<file path="src/rtl/fifo_readout.sv">
// ---------------------------------------------------------------------------
// fifo_readout
//
// Consumer-side readout engine for a 32-bit FIFO that has a registered read
// port. It pops one word at a time, waits one cycle for the FIFO read data,
// and then sends that word MSB-first on a framed serial link.
//
// Optional feature: define FIFO_READOUT_PARITY_EN to add an even-parity bit
// after the LSB of every frame. The frame is then WIDTH+1 bits long. When the
// macro is undefined, the frame is exactly WIDTH bits and no parity logic is
// built.
//
// Parameters:
//   WIDTH       FIFO word width and number of data bits per frame (>= 2)
//   CNTW        width of the delivered-word counter
//
// Ports:
//   clock       single rising-edge clock
//   reset       asynchronous, active-high; clears all state
//   enable      allows new pops; a word already in progress always completes
//   fifo_empty  FIFO Empty flag (registered inside the FIFO)
//   fifo_dout   FIFO DOut; valid in the cycle after fifo_read, 0 otherwise
//   fifo_read   FIFO Read; one single-cycle pulse per word
//   ser_ready   sink accepts the bit on any edge where ser_ready & ser_frame
//   ser_data    serial bit, MSB first
//   ser_frame   high while frame bits are being presented
//   busy        high whenever the engine is not idle
//   word_count  number of words fully delivered; wraps
// ---------------------------------------------------------------------------
module fifo_readout #(
  parameter int WIDTH = 32,
  parameter int CNTW  = 16
) (
  input  logic             clock,
  input  logic             reset,
  input  logic             enable,
  input  logic             fifo_empty,
  input  logic [WIDTH-1:0] fifo_dout,
  output logic             fifo_read,
  input  logic             ser_ready,
  output logic             ser_data,
  output logic             ser_frame,
  output logic             busy,
  output logic [CNTW-1:0]  word_count
);

`ifdef FIFO_READOUT_PARITY_EN
  localparam int PBITS = 1;
`else
  localparam int PBITS = 0;
`endif

  // The shift register holds the whole frame. When parity is enabled, the
  // parity bit sits below the LSB so that it leaves the register last.
  localparam int SHW = WIDTH + PBITS;
  localparam int BCW = $clog2(SHW + 1);
  localparam logic [BCW-1:0] LAST_BIT = BCW'(SHW - 1);

  typedef enum logic [1:0] {
    IDLE  = 2'd0,
    POP   = 2'd1,
    WAIT  = 2'd2,
    SHIFT = 2'd3
  } state_t;

`ifdef FIFO_READOUT_PARITY_EN
  // Even parity over the data bits: XOR of all of them.
  function automatic logic even_parity(input logic [WIDTH-1:0] w);
    return ^w;
  endfunction
`endif

  state_t           state_q,      state_d;
  logic [BCW-1:0]   bit_cnt_q,    bit_cnt_d;
  logic [SHW-1:0]   shift_q,      shift_d;
  logic             fifo_read_q,  fifo_read_d;
  logic             ser_data_q,   ser_data_d;
  logic             ser_frame_q,  ser_frame_d;
  logic             busy_q,       busy_d;
  logic [CNTW-1:0]  word_count_q, word_count_d;
  logic [SHW-1:0]   capture_s;

`ifdef FIFO_READOUT_PARITY_EN
  assign capture_s = {fifo_dout, even_parity(fifo_dout)};
`else
  assign capture_s = fifo_dout;
`endif

  // Next-state and next-output logic; every register holds unless told otherwise.
  always_comb begin
    state_d      = state_q;
    bit_cnt_d    = bit_cnt_q;
    shift_d      = shift_q;
    fifo_read_d  = 1'b0;
    ser_data_d   = ser_data_q;
    ser_frame_d  = ser_frame_q;
    word_count_d = word_count_q;

    case (state_q)
      IDLE: begin
        // fifo_empty is looked at only here. The POP/WAIT/SHIFT sequence
        // always gives its lagging update time to settle.
        if (enable && !fifo_empty) begin
          fifo_read_d = 1'b1;
          state_d     = POP;
        end else begin
          state_d     = IDLE;
        end
      end
      POP: begin
        state_d = WAIT;
      end
      WAIT: begin
        // fifo_dout is valid now because of the FIFO's one-cycle read latency.
        shift_d     = capture_s;
        ser_data_d  = capture_s[SHW-1];
        ser_frame_d = 1'b1;
        bit_cnt_d   = {BCW{1'b0}};
        state_d     = SHIFT;
      end
      SHIFT: begin
        if (ser_ready) begin
          shift_d   = {shift_q[SHW-2:0], 1'b0};
          bit_cnt_d = bit_cnt_q + BCW'(1'b1);
          if (bit_cnt_q == LAST_BIT) begin
            ser_frame_d  = 1'b0;
            ser_data_d   = 1'b0;
            word_count_d = word_count_q + CNTW'(1'b1);
            state_d      = IDLE;
          end else begin
            ser_data_d   = shift_q[SHW-2];
          end
        end else begin
          state_d = SHIFT;
        end
      end
      default: begin
        state_d     = IDLE;
        ser_frame_d = 1'b0;
        ser_data_d  = 1'b0;
      end
    endcase

    busy_d = (state_d != IDLE);
  end

  // State and output registers; reset aborts any frame in flight.
  always_ff @(posedge clock or posedge reset) begin
    if (reset) begin
      state_q      <= IDLE;
      bit_cnt_q    <= {BCW{1'b0}};
      shift_q      <= {SHW{1'b0}};
      fifo_read_q  <= 1'b0;
      ser_data_q   <= 1'b0;
      ser_frame_q  <= 1'b0;
      busy_q       <= 1'b0;
      word_count_q <= {CNTW{1'b0}};
    end else begin
      state_q      <= state_d;
      bit_cnt_q    <= bit_cnt_d;
      shift_q      <= shift_d;
      fifo_read_q  <= fifo_read_d;
      ser_data_q   <= ser_data_d;
      ser_frame_q  <= ser_frame_d;
      busy_q       <= busy_d;
      word_count_q <= word_count_d;
    end
  end

  assign fifo_read  = fifo_read_q;
  assign ser_data   = ser_data_q;
  assign ser_frame  = ser_frame_q;
  assign busy       = busy_q;
  assign word_count = word_count_q;

endmodule
</file>
<file path="config.mk">
export PLATFORM = asap7
export DESIGN_NAME = fifo_readout
export DESIGN_NICKNAME = d
export VERILOG_FILES = /design/src/rtl/fifo_readout.sv
export SDC_FILE = /design/constraint.sdc
export NUM_CORES = 1
export LEC_CHECK = 0
export BUFFER_PORTS_ARGS = -buffer_cell BUFx2_ASAP7_75t_R
export CAP_MARGIN = 40
export CORE_UTILIZATION = 62
export CORNER = TC
export CTS_CLUSTER_DIAMETER = 30
export DETAILED_ROUTE_END_ITERATION = 12
export PLACE_DENSITY_LB_ADDON = 0.12
export SLEW_MARGIN = 25
export SYNTH_ARGS = -nofsm -noshare
export SYNTH_HDL_FRONTEND = slang
export SYNTH_SLANG_ARGS = --single-unit
</file>
<file path="constraint.sdc">
# times in ps, capacitances in fF
create_clock -name clock -period 560 [get_ports clock]
set_clock_uncertainty 10 [all_clocks]
set_input_delay 112 -clock clock [delete_from_list [all_inputs] [get_ports clock]]
set_output_delay 112 -clock clock [all_outputs]
set_load 5 [all_outputs]
</file>
==> impl_metrics.ini, run 1 <==
[floorplanning]
core_region_area_um2 = 71.9
io_pins = 57
core.rowCount = 31
die-area_um2 = 114
fp.dieH_um = 10.7
die_w_um = 10.7
start_util = 0.647

[global_route]
grt_pass1_vias = 3213
grtUsageTotal = 0.0958
grt_pass1_wl_mm = 1.40
globalRouteOverflowTotal = 0
grt_max_degree = 38

[power]
peakVddDrop_mv = 1.87
swShare = 0.369
leakage_nw = 35.6
seqPwrFrac = 0.461
powerDensity_mw_per_mm2 = 7830
p_switching_uw = 160
clkPwrFrac = 0.214
p_int_uw = 274
combPwrFrac = 0.324

[worst_setup_path]
crit_path_end = word_count[0]
cp-startpoint = word_count[0]$_DFFE_PP0P_
r2r-start = state_q[1]$_DFF_PP0_
rrSetupSlack_ps = 245
reg2reg_to = word_count[8]$_DFFE_PP0P_
required_ps = 438
critPathLaunchType = flip-flop
end_kind = primary output
crit_type = reg2out
crit_chain = INVx1 -> BUFx2
cp.arrival_ps = 199
slowest_delay_ps = 90
cp_slowest_cell = DFFASRHQNx1
r2r_cells = 4
crit_fanout = 8

[clocking]
cts_tree = done
ctsHoldBuffers = 0
root_buffer = BUFx2
cts_inserted_buffers = 9
clock_latency_ps = 62
cts.sinks = 59
clk_pin_slew_worst_paths_ps = 34
cts_setup_buffers = 0
cts_resized = 0
clk_path_buf_depth = 2
htreeDepth = 3

[final_layout]
fillers = 395
drive_above_1_share = 0.230
multi_input_area_um2 = 19.5
final_cells = 479
syn_to_final_growth_pct = 19.2
seqCellArea_um2 = 22.4
post-route-util = 0.772
n_antenna_cell = 0
nNetsFinal = 449

[logic_synthesis]
synth_seq_cells = 59
synth_top_area_cell = DFFASRHQNx1
ys_top_cells_by_area = DFFASRHQNx1 48%, OAI22x1 9.4%, AO22x1 8.5%
ys_seq_area_frac = 0.481
synthMostInstantiatedCell = DFFASRHQNx1
synth_cell_types = 27
synthArstFlopShare = 1.00
syn_inst = 306
synth.top_cell.area_share = 0.481
synthTopCellsByCount = 59 x DFFASRHQNx1, 56 x INVx1, 34 x AO21x1
avgSynthCellArea_um2 = 0.152
syn_area_um2 = 46.5
ys.warnings.count = 1
synth_ff_type = DFFASRHQNx1

[timing]
setup_violations = 0
hold_slack_ps = 44.4
slew_headroom = 0.328
hold_viol = 0
grt_setup_unrepaired = no
max_freq_mhz = 3110
worst_pin_slew_ps = 215
setup_ws_ps = 239
slew_viol_final = 0
fin_crit_sh = 0.574
fin_crit_ps = 321
setup_tns_ps = 0

[route]
vias = 3307
routedWlPerCell_um = 1.77
drc = 0
postRouteAntennaNets = 0
drt-total-wl_um = 850
via_per_inst = 6.90
drtPass1Iterations = 4
drt_iter0_drc = 98

[placement]
io_buffers = 56
pre_cts_slack_ps = 219
dp_hpwl_um = 584
place_inst = 463
place.gp.congestion = 0.532

[run_status]
status = completed

[run]
cap_violations = 0

[min_path]
hp-class = in2async
[critical path: cells and delay by family (launching register included)]
family | cells | cell delay (ps)
DFF | 1 | 90
buffers and inverters | 2 | 47
[cells in the final DEF (no fill, tap or decap)]
cell and n:
OAI22x1 30, AO32x1 1, OR3x1 10, INVx2 2, XNOR2x1 12, OA211x2 1, OAI21x1 1, AO22x1 30
AO222x2 1, INVx3 1, INVx4 1, BUFx3 3, OR5x1 6, OR2x2 4, BUFx8 1, NAND2x1 5
AND3x1 2, INVx1 55, XNOR2x2 4, AO21x1 34, DFFASRHQNx1 59, AND4x1 1, XOR2x2 2, BUFx16f 2
NOR2x1 3, BUFx10 3, AND2x2 5, BUFx2 66, OR4x1 13, TIEHIx1 59
[area by class of cell]
cell class	instances	share of cell area
flip-flops and latches	59	0.403
multi-input cells	165	0.352
repair buffers	61	0.0899
tie cells	59	0.0465
inverters	57	0.0455
well taps	62	0.0326
clock buffers	14	0.0273
clock inverters	2	0.00289
[kinds of logic after synthesis]
logic type      Yosys count  share of synthesized area
simple gates             49                      0.100
flops                    59                      0.481
other cells               1                   0.000940
xor+xnor                 18                     0.0658
buf+inv                  81                     0.0984
compound gates           98                      0.254
[power by group through the flow]
stage / logic (mW) / registers, mW / clock network, mW
6_report: 0.141 / 0.200 / 0.0931
5_1_grt: 0.148 / 0.203 / 0.0974
4_1_cts: 0.141 / 0.200 / 0.0933
3_5_place_dp: 0.140 / 0.203 / 0
3_3_place_gp: 0.136 / 0.203 / 0
2_1_floorplan: 0.126 / 0.195 / 0
[through the flow]
step / total power, mW / area (µm²)
finish: 0.434 / 55.5
global route: 0.448 / 55.5
CTS: 0.434 / 55.5
detailed placement: 0.343 / 53.8
global placement: 0.339 / 53.2
floorplan: 0.322 / 49.1
[metal layers]
| metal | wire length (µm) | track usage | up-vias |
|---|---|---|---|
| M1 | - | - | 1194 |
| M2 | 295 | 0.214 | 1824 |
| M4 | 96 | 0.0267 | 44 |
| M3 | 415 | 0.191 | 245 |
| M7 | 0 | 0 | - |
| M5 | 43 | 0.0405 | 0 |
| M6 | 0 | 0 | 0 |
[sequential cells by signal (all words and copies together), names as in the netlist]
| signal | cells |
|---|---|
| shift_q | 31 |
| word_count | 16 |
| bit_cnt_q | 6 |
| state_q | 2 |
| busy | 1 |
| fifo_read | 1 |
| ser_data | 1 |
| ser_frame | 1 |
[how the worst min path moves through the flow]
| stage | from | endpoint | slack [ps] | depth (start not counted) |
|---|---|---|---|---|
| 6_report | reset | shift_q[5]$_DFFE_PP0P_ | 44 | 2 |
| 3_3_place_gp | word_count[15]$_DFFE_PP0P_ | word_count[15]$_DFFE_PP0P_ | 57 | 2 |
| 3_5_place_dp | word_count[15]$_DFFE_PP0P_ | word_count[15]$_DFFE_PP0P_ | 57 | 2 |
| 4_1_cts | reset | shift_q[5]$_DFFE_PP0P_ | 44 | 2 |
| 5_1_grt | reset | word_count[3]$_DFFE_PP0P_ | 41 | 2 |
| 2_1_floorplan | bit_cnt_q[3]$_DFFE_PP0P_ | bit_cnt_q[3]$_DFFE_PP0P_ | 59 | 2 |
(Power assumes the default switching activity.)
==> run 2, diff against run 1 <==
--- a/config.mk
+++ b/config.mk
@@ -7,7 +7,7 @@
 export LEC_CHECK = 0
 export BUFFER_PORTS_ARGS = -buffer_cell BUFx2_ASAP7_75t_R
 export CAP_MARGIN = 40
-export CORE_UTILIZATION = 62
+export CORE_UTILIZATION = 57
 export CORNER = TC
 export CTS_CLUSTER_DIAMETER = 30
 export DETAILED_ROUTE_END_ITERATION = 12
==> constraint.sdc (replaced) <==
# times in ps, capacitances in fF
create_clock -name clock -period 316 [get_ports clock]
set_clock_uncertainty 10 [all_clocks]
set_input_delay 63.2 -clock clock [delete_from_list [all_inputs] [get_ports clock]]
set_output_delay 63.2 -clock clock [all_outputs]
set_load 5 [all_outputs]
==> impl_metrics.ini, run 2 (same netlist as run 1, synthesis figures left out) <==
[timing]
grt_setup_unrepaired = no
worst_pin_slew_ps = 124
slew_viol_final = 0
max_freq_mhz = 3320
setup_tns_ps = 0
fin_crit_sh = 0.952
hold_viol = 0
setup_violations = 0
slew_headroom = 0.612
fin_crit_ps = 301

[power]
seqPwrFrac = 0.460
leakage_nw = 35.9
swShare = 0.368
clkPwrFrac = 0.191
p_int_uw = 478
powerDensity_mw_per_mm2 = 13600
combPwrFrac = 0.349
peakVddDrop_mv = 3.54
p_switching_uw = 279

[route]
routedWlPerCell_um = 1.74
vias = 3294
drt-total-wl_um = 852
drc = 0
drt_iter0_drc = 95
via_per_inst = 6.72
drtPass1Iterations = 3
postRouteAntennaNets = 0

[floorplanning]
die_w_um = 11.0
io_pins = 57
core.rowCount = 33
core_region_area_um2 = 79.9
die-area_um2 = 122
start_util = 0.583
fp.dieH_um = 11.0

[worst_setup_path]
critPathLaunchType = flip-flop
required_ps = 350
crit_fanout = 17
end_kind = flip-flop
crit_type = reg2reg
cp.arrival_ps = 335

[clocking]
cts_setup_buffers = 0
cts_tree = done
cts_inserted_buffers = 9
htreeDepth = 3
cts_resized = 0
ctsHoldBuffers = 0
root_buffer = BUFx2
clk_pin_slew_worst_paths_ps = 29
cts.sinks = 59
clk_path_buf_depth = 2
clock_latency_ps = 60

[min_path]
hp-class = in2reg

[global_route]
grt_pass1_wl_mm = 1.43
grtUsageTotal = 0.0891
grt_pass1_vias = 3174
globalRouteOverflowTotal = 0
grt_max_degree = 60

[placement]
dp_hpwl_um = 585
place.gp.congestion = 0.512
io_buffers = 56
place_inst = 475

[final_layout]
drive_above_1_share = 0.243
layout_commonest_cell = BUFx2
largest-register = shift_q
layout_common_cells = 67 x BUFx2, 59 x DFFASRHQNx1, 59 x TIEHIx1, 55 x INVx1, 34 x AO21x1
n_antenna_cell = 0
final_cells = 490
nNetsFinal = 457
largest_reg_flops = 31
syn_to_final_growth_pct = 19.7

[run_status]
status = completed

[run]
cap_violations = 0
run 2: worst max-delay path, stage by stage, from the launching register on:
cell	delay (ps)
DFFASRHQNx1	71
OR3x1	37
OR4x1	81
OR4x1	53
XNOR2x2	30
run 2: worst paths after layout:
check	from	end	slack, ps	cells after the start
max reg2reg	bit_cnt_q[1]$_DFFE_PP0P_	word_count[5]$_DFFE_PP0P_	15	4
min reg2reg	bit_cnt_q[3]$_DFFE_PP0P_	bit_cnt_q[3]$_DFFE_PP0P_	59	2
max	bit_cnt_q[1]$_DFFE_PP0P_	word_count[5]$_DFFE_PP0P_	15	4
min	enable	fifo_read$_DFF_PP0_	12	2
max in group asynchronous	reset	shift_q[26]$_DFFE_PP0P_	235	3
min in group asynchronous	reset	shift_q[5]$_DFFE_PP0P_	13	3
run 2: layout make-up:
cell class	instances	area (µm²)
Multi-Input combinational cell	165	19.5
Tie cell	59	2.58
Clock inverter	1	0.0729
Fill cell	442	24.2
Sequential cell	59	22.4
Tap cell	66	1.92
Clock buffer	14	1.36
Timing Repair Buffer	69	5.34
Inverter	57	2.52
run 2: per-stage QoR:
stage	worst slack, ps	util	power (mW)	area, µm²	hold slack, ps
2_1_floorplan	44.1	-	0.570	49.1	59.0
3_3_place_gp	24.7	0.679	0.613	54.3	57.2
3_5_place_dp	17.0	0.679	0.617	54.3	60.0
4_1_cts	17.5	0.697	0.759	55.7	10.7
5_1_grt	10.2	0.697	0.784	55.7	8.55
6_report	15.1	0.697	0.757	55.7	12.4
run 2: power by group through the flow:
stage | clock, mW | sequential (mW) | combinational (mW)
4_1_cts | 0.147 | 0.348 | 0.264
3_3_place_gp | 0 | 0.353 | 0.260
2_1_floorplan | 0 | 0.346 | 0.224
5_1_grt | 0.154 | 0.353 | 0.277
3_5_place_dp | 0 | 0.354 | 0.263
6_report | 0.145 | 0.348 | 0.264
run 2: metal layers:
metal,global-route usage,vias to the layer above,share of wire,wire length [µm]
M7,0,-,0,0
M6,0,0,0,0
M5,0.0328,0,0.043,37
M4,0.0246,44,0.087,74
M3,0.177,207,0.50,426
M2,0.204,1833,0.37,313
M1,-,1210,-,-
==> run 3, diff against run 2 <==
--- a/config.mk
+++ b/config.mk
@@ -6,12 +6,13 @@
 export NUM_CORES = 1
 export LEC_CHECK = 0
 export BUFFER_PORTS_ARGS = -buffer_cell BUFx2_ASAP7_75t_R
-export CAP_MARGIN = 40
+export CAP_MARGIN = 20
 export CORE_UTILIZATION = 57
 export CORNER = TC
 export CTS_CLUSTER_DIAMETER = 30
 export DETAILED_ROUTE_END_ITERATION = 12
 export PLACE_DENSITY_LB_ADDON = 0.12
+export SETUP_SLACK_MARGIN = 20.0
 export SLEW_MARGIN = 25
 export SYNTH_ARGS = -nofsm -noshare
 export SYNTH_HDL_FRONTEND = slang
==> impl_metrics.ini, run 3 (same netlist as run 1, synthesis figures left out) <==
[run_status]
status = completed

[power]
peakVddDrop_mv = 3.54
powerDensity_mw_per_mm2 = 13600
leakage_nw = 36.0

[route]
via_per_inst = 6.72
drt_iter0_drc = 88
vias = 3291
routedWlPerCell_um = 1.74
drtPass1Iterations = 3
drt-total-wl_um = 852
postRouteAntennaNets = 0
drc = 0

[timing]
slew_headroom = 0.612
worst_pin_slew_ps = 124
fin_crit_sh = 0.903
max_freq_mhz = 3510
fin_crit_ps = 285
hold_viol = 0
setup_violations = 0
grt_setup_unrepaired = no
slew_viol_final = 0
setup_tns_ps = 0

[final_layout]
fillers = 443
largest_reg_flops = 31
layout_common_cells = 67 x BUFx2, 59 x DFFASRHQNx1, 59 x TIEHIx1, 55 x INVx1, 34 x AO21x1
post-route-util = 0.698
syn_to_final_growth_pct = 19.7
nNetsFinal = 457
drive_above_1_share = 0.245
layout_commonest_cell = BUFx2
largest-register = shift_q
n_antenna_cell = 0

[placement]
place.gp.congestion = 0.512
io_buffers = 56
dp_hpwl_um = 585

[clocking]
cts_inserted_buffers = 9
ctsHoldBuffers = 0
root_buffer = BUFx2
clk_pin_slew_worst_paths_ps = 29
clk_path_buf_depth = 2
clock_latency_ps = 60
htreeDepth = 3
cts_setup_buffers = 0
cts.sinks = 59
cts_tree = done

[floorplanning]
io_pins = 57
die_w_um = 11.0
start_util = 0.583
fp.dieH_um = 11.0
core_region_area_um2 = 79.9
die-area_um2 = 122
core.rowCount = 33

[run]
cap_violations = 0

[worst_setup_path]
cp-startpoint = bit_cnt_q[1]$_DFFE_PP0P_
crit_chain = OR3x1 -> OR4x2 -> OR4x1 -> XNOR2x2
crit_path_end = word_count[5]$_DFFE_PP0P_
end_kind = flip-flop
critPathLaunchType = flip-flop
cp_slowest_cell = OR4x2
crit_fanout = 17
r2r-start = bit_cnt_q[1]$_DFFE_PP0P_
required_ps = 350
reg2reg_to = word_count[5]$_DFFE_PP0P_
slowest_delay_ps = 71
r2r_cells = 4
crit_type = reg2reg
rrSetupSlack_ps = 31
cp.arrival_ps = 319

[global_route]
grt_max_degree = 60
grt_pass1_vias = 3174
grtUsageTotal = 0.0891
globalRouteOverflowTotal = 0
grt_pass1_wl_mm = 1.43

[min_path]
hp-class = in2reg
[run 3: cell types whose count changed in the layout (fill, tap and decap cells not counted)]
| cell | delta |
|---|---|
| OR4x1 | -1 |
| OR4x2 | +1 |
[run 3: worst min path at each step]
stage | startpoint | endpoint | slack, ps | cells after the start
final | enable | fifo_read$_DFF_PP0_ | 12 | 2
after global routing | enable | fifo_read$_DFF_PP0_ | 9 | 2
after CTS | enable | fifo_read$_DFF_PP0_ | 11 | 2
after detailed placement | bit_cnt_q[3]$_DFFE_PP0P_ | bit_cnt_q[3]$_DFFE_PP0P_ | 60 | 2
after global placement | word_count[15]$_DFFE_PP0P_ | word_count[15]$_DFFE_PP0P_ | 57 | 2
after floorplan | bit_cnt_q[3]$_DFFE_PP0P_ | bit_cnt_q[3]$_DFFE_PP0P_ | 59 | 2
[run 3: layout make-up]
type | count | area (µm²) | share of cell area
sequential | 59 | 22.4 | 0.401
multi-input combinational | 165 | 19.6 | 0.351
timing repair buffer | 69 | 5.34 | 0.0958
tie | 59 | 2.58 | 0.0463
inverter | 57 | 2.52 | 0.0453
tap | 66 | 1.92 | 0.0345
clock buffer | 14 | 1.36 | 0.0243
clock inverter | 1 | 0.0729 | 0.00131
[run 3: repair_timing]
| item | CTS | global route |
|---|---|---|
| endpoints found under the hold margin | 0 | 0 |
| gates resized for setup | 1 | 0 |
| setup endpoints to repair | 7 | 0 |
[run 3: power by group]
group	leakage (nW)	switching (mW)	internal [mW]
logic	24.6	0.133	0.131
clock network	1.61	0.0748	0.0699
registers	9.75	0.0707	0.278
total	36.0	0.279	0.478
[run 3: critical path: cells and delay by family (launching register included)]
| family | cells | cell delay [ps] |
|---|---|---|
| AND/OR/NAND/NOR | 3 | 155 |
| flip-flops | 1 | 71 |
| XOR/XNOR | 1 | 30 |
[run 3: layer usage]
metal / wire length [µm] / GRT usage / share of wire
M2: 313 / 0.204 / 0.37
M3: 426 / 0.177 / 0.50
M4: 74 / 0.0246 / 0.087
M5: 37 / 0.0328 / 0.043
M6: 0 / 0 / 0
M7: 0 / 0 / 0
[run 3: through the flow]
stage | hold WS (ps) | worst slack (ps) | area, µm² | total power, mW | instances
after global routing | 8.55 | 26.2 | 55.7 | 0.784 | 490
after detailed placement | 60.0 | 17.0 | 54.3 | 0.617 | 475
after floorplan | 59.0 | 44.1 | 49.1 | 0.570 | 364
after CTS | 10.7 | 31.9 | 55.7 | 0.759 | 490
final | 12.4 | 30.8 | 55.7 | 0.757 | 490
after global placement | 57.2 | 24.7 | 54.3 | 0.613 | 475
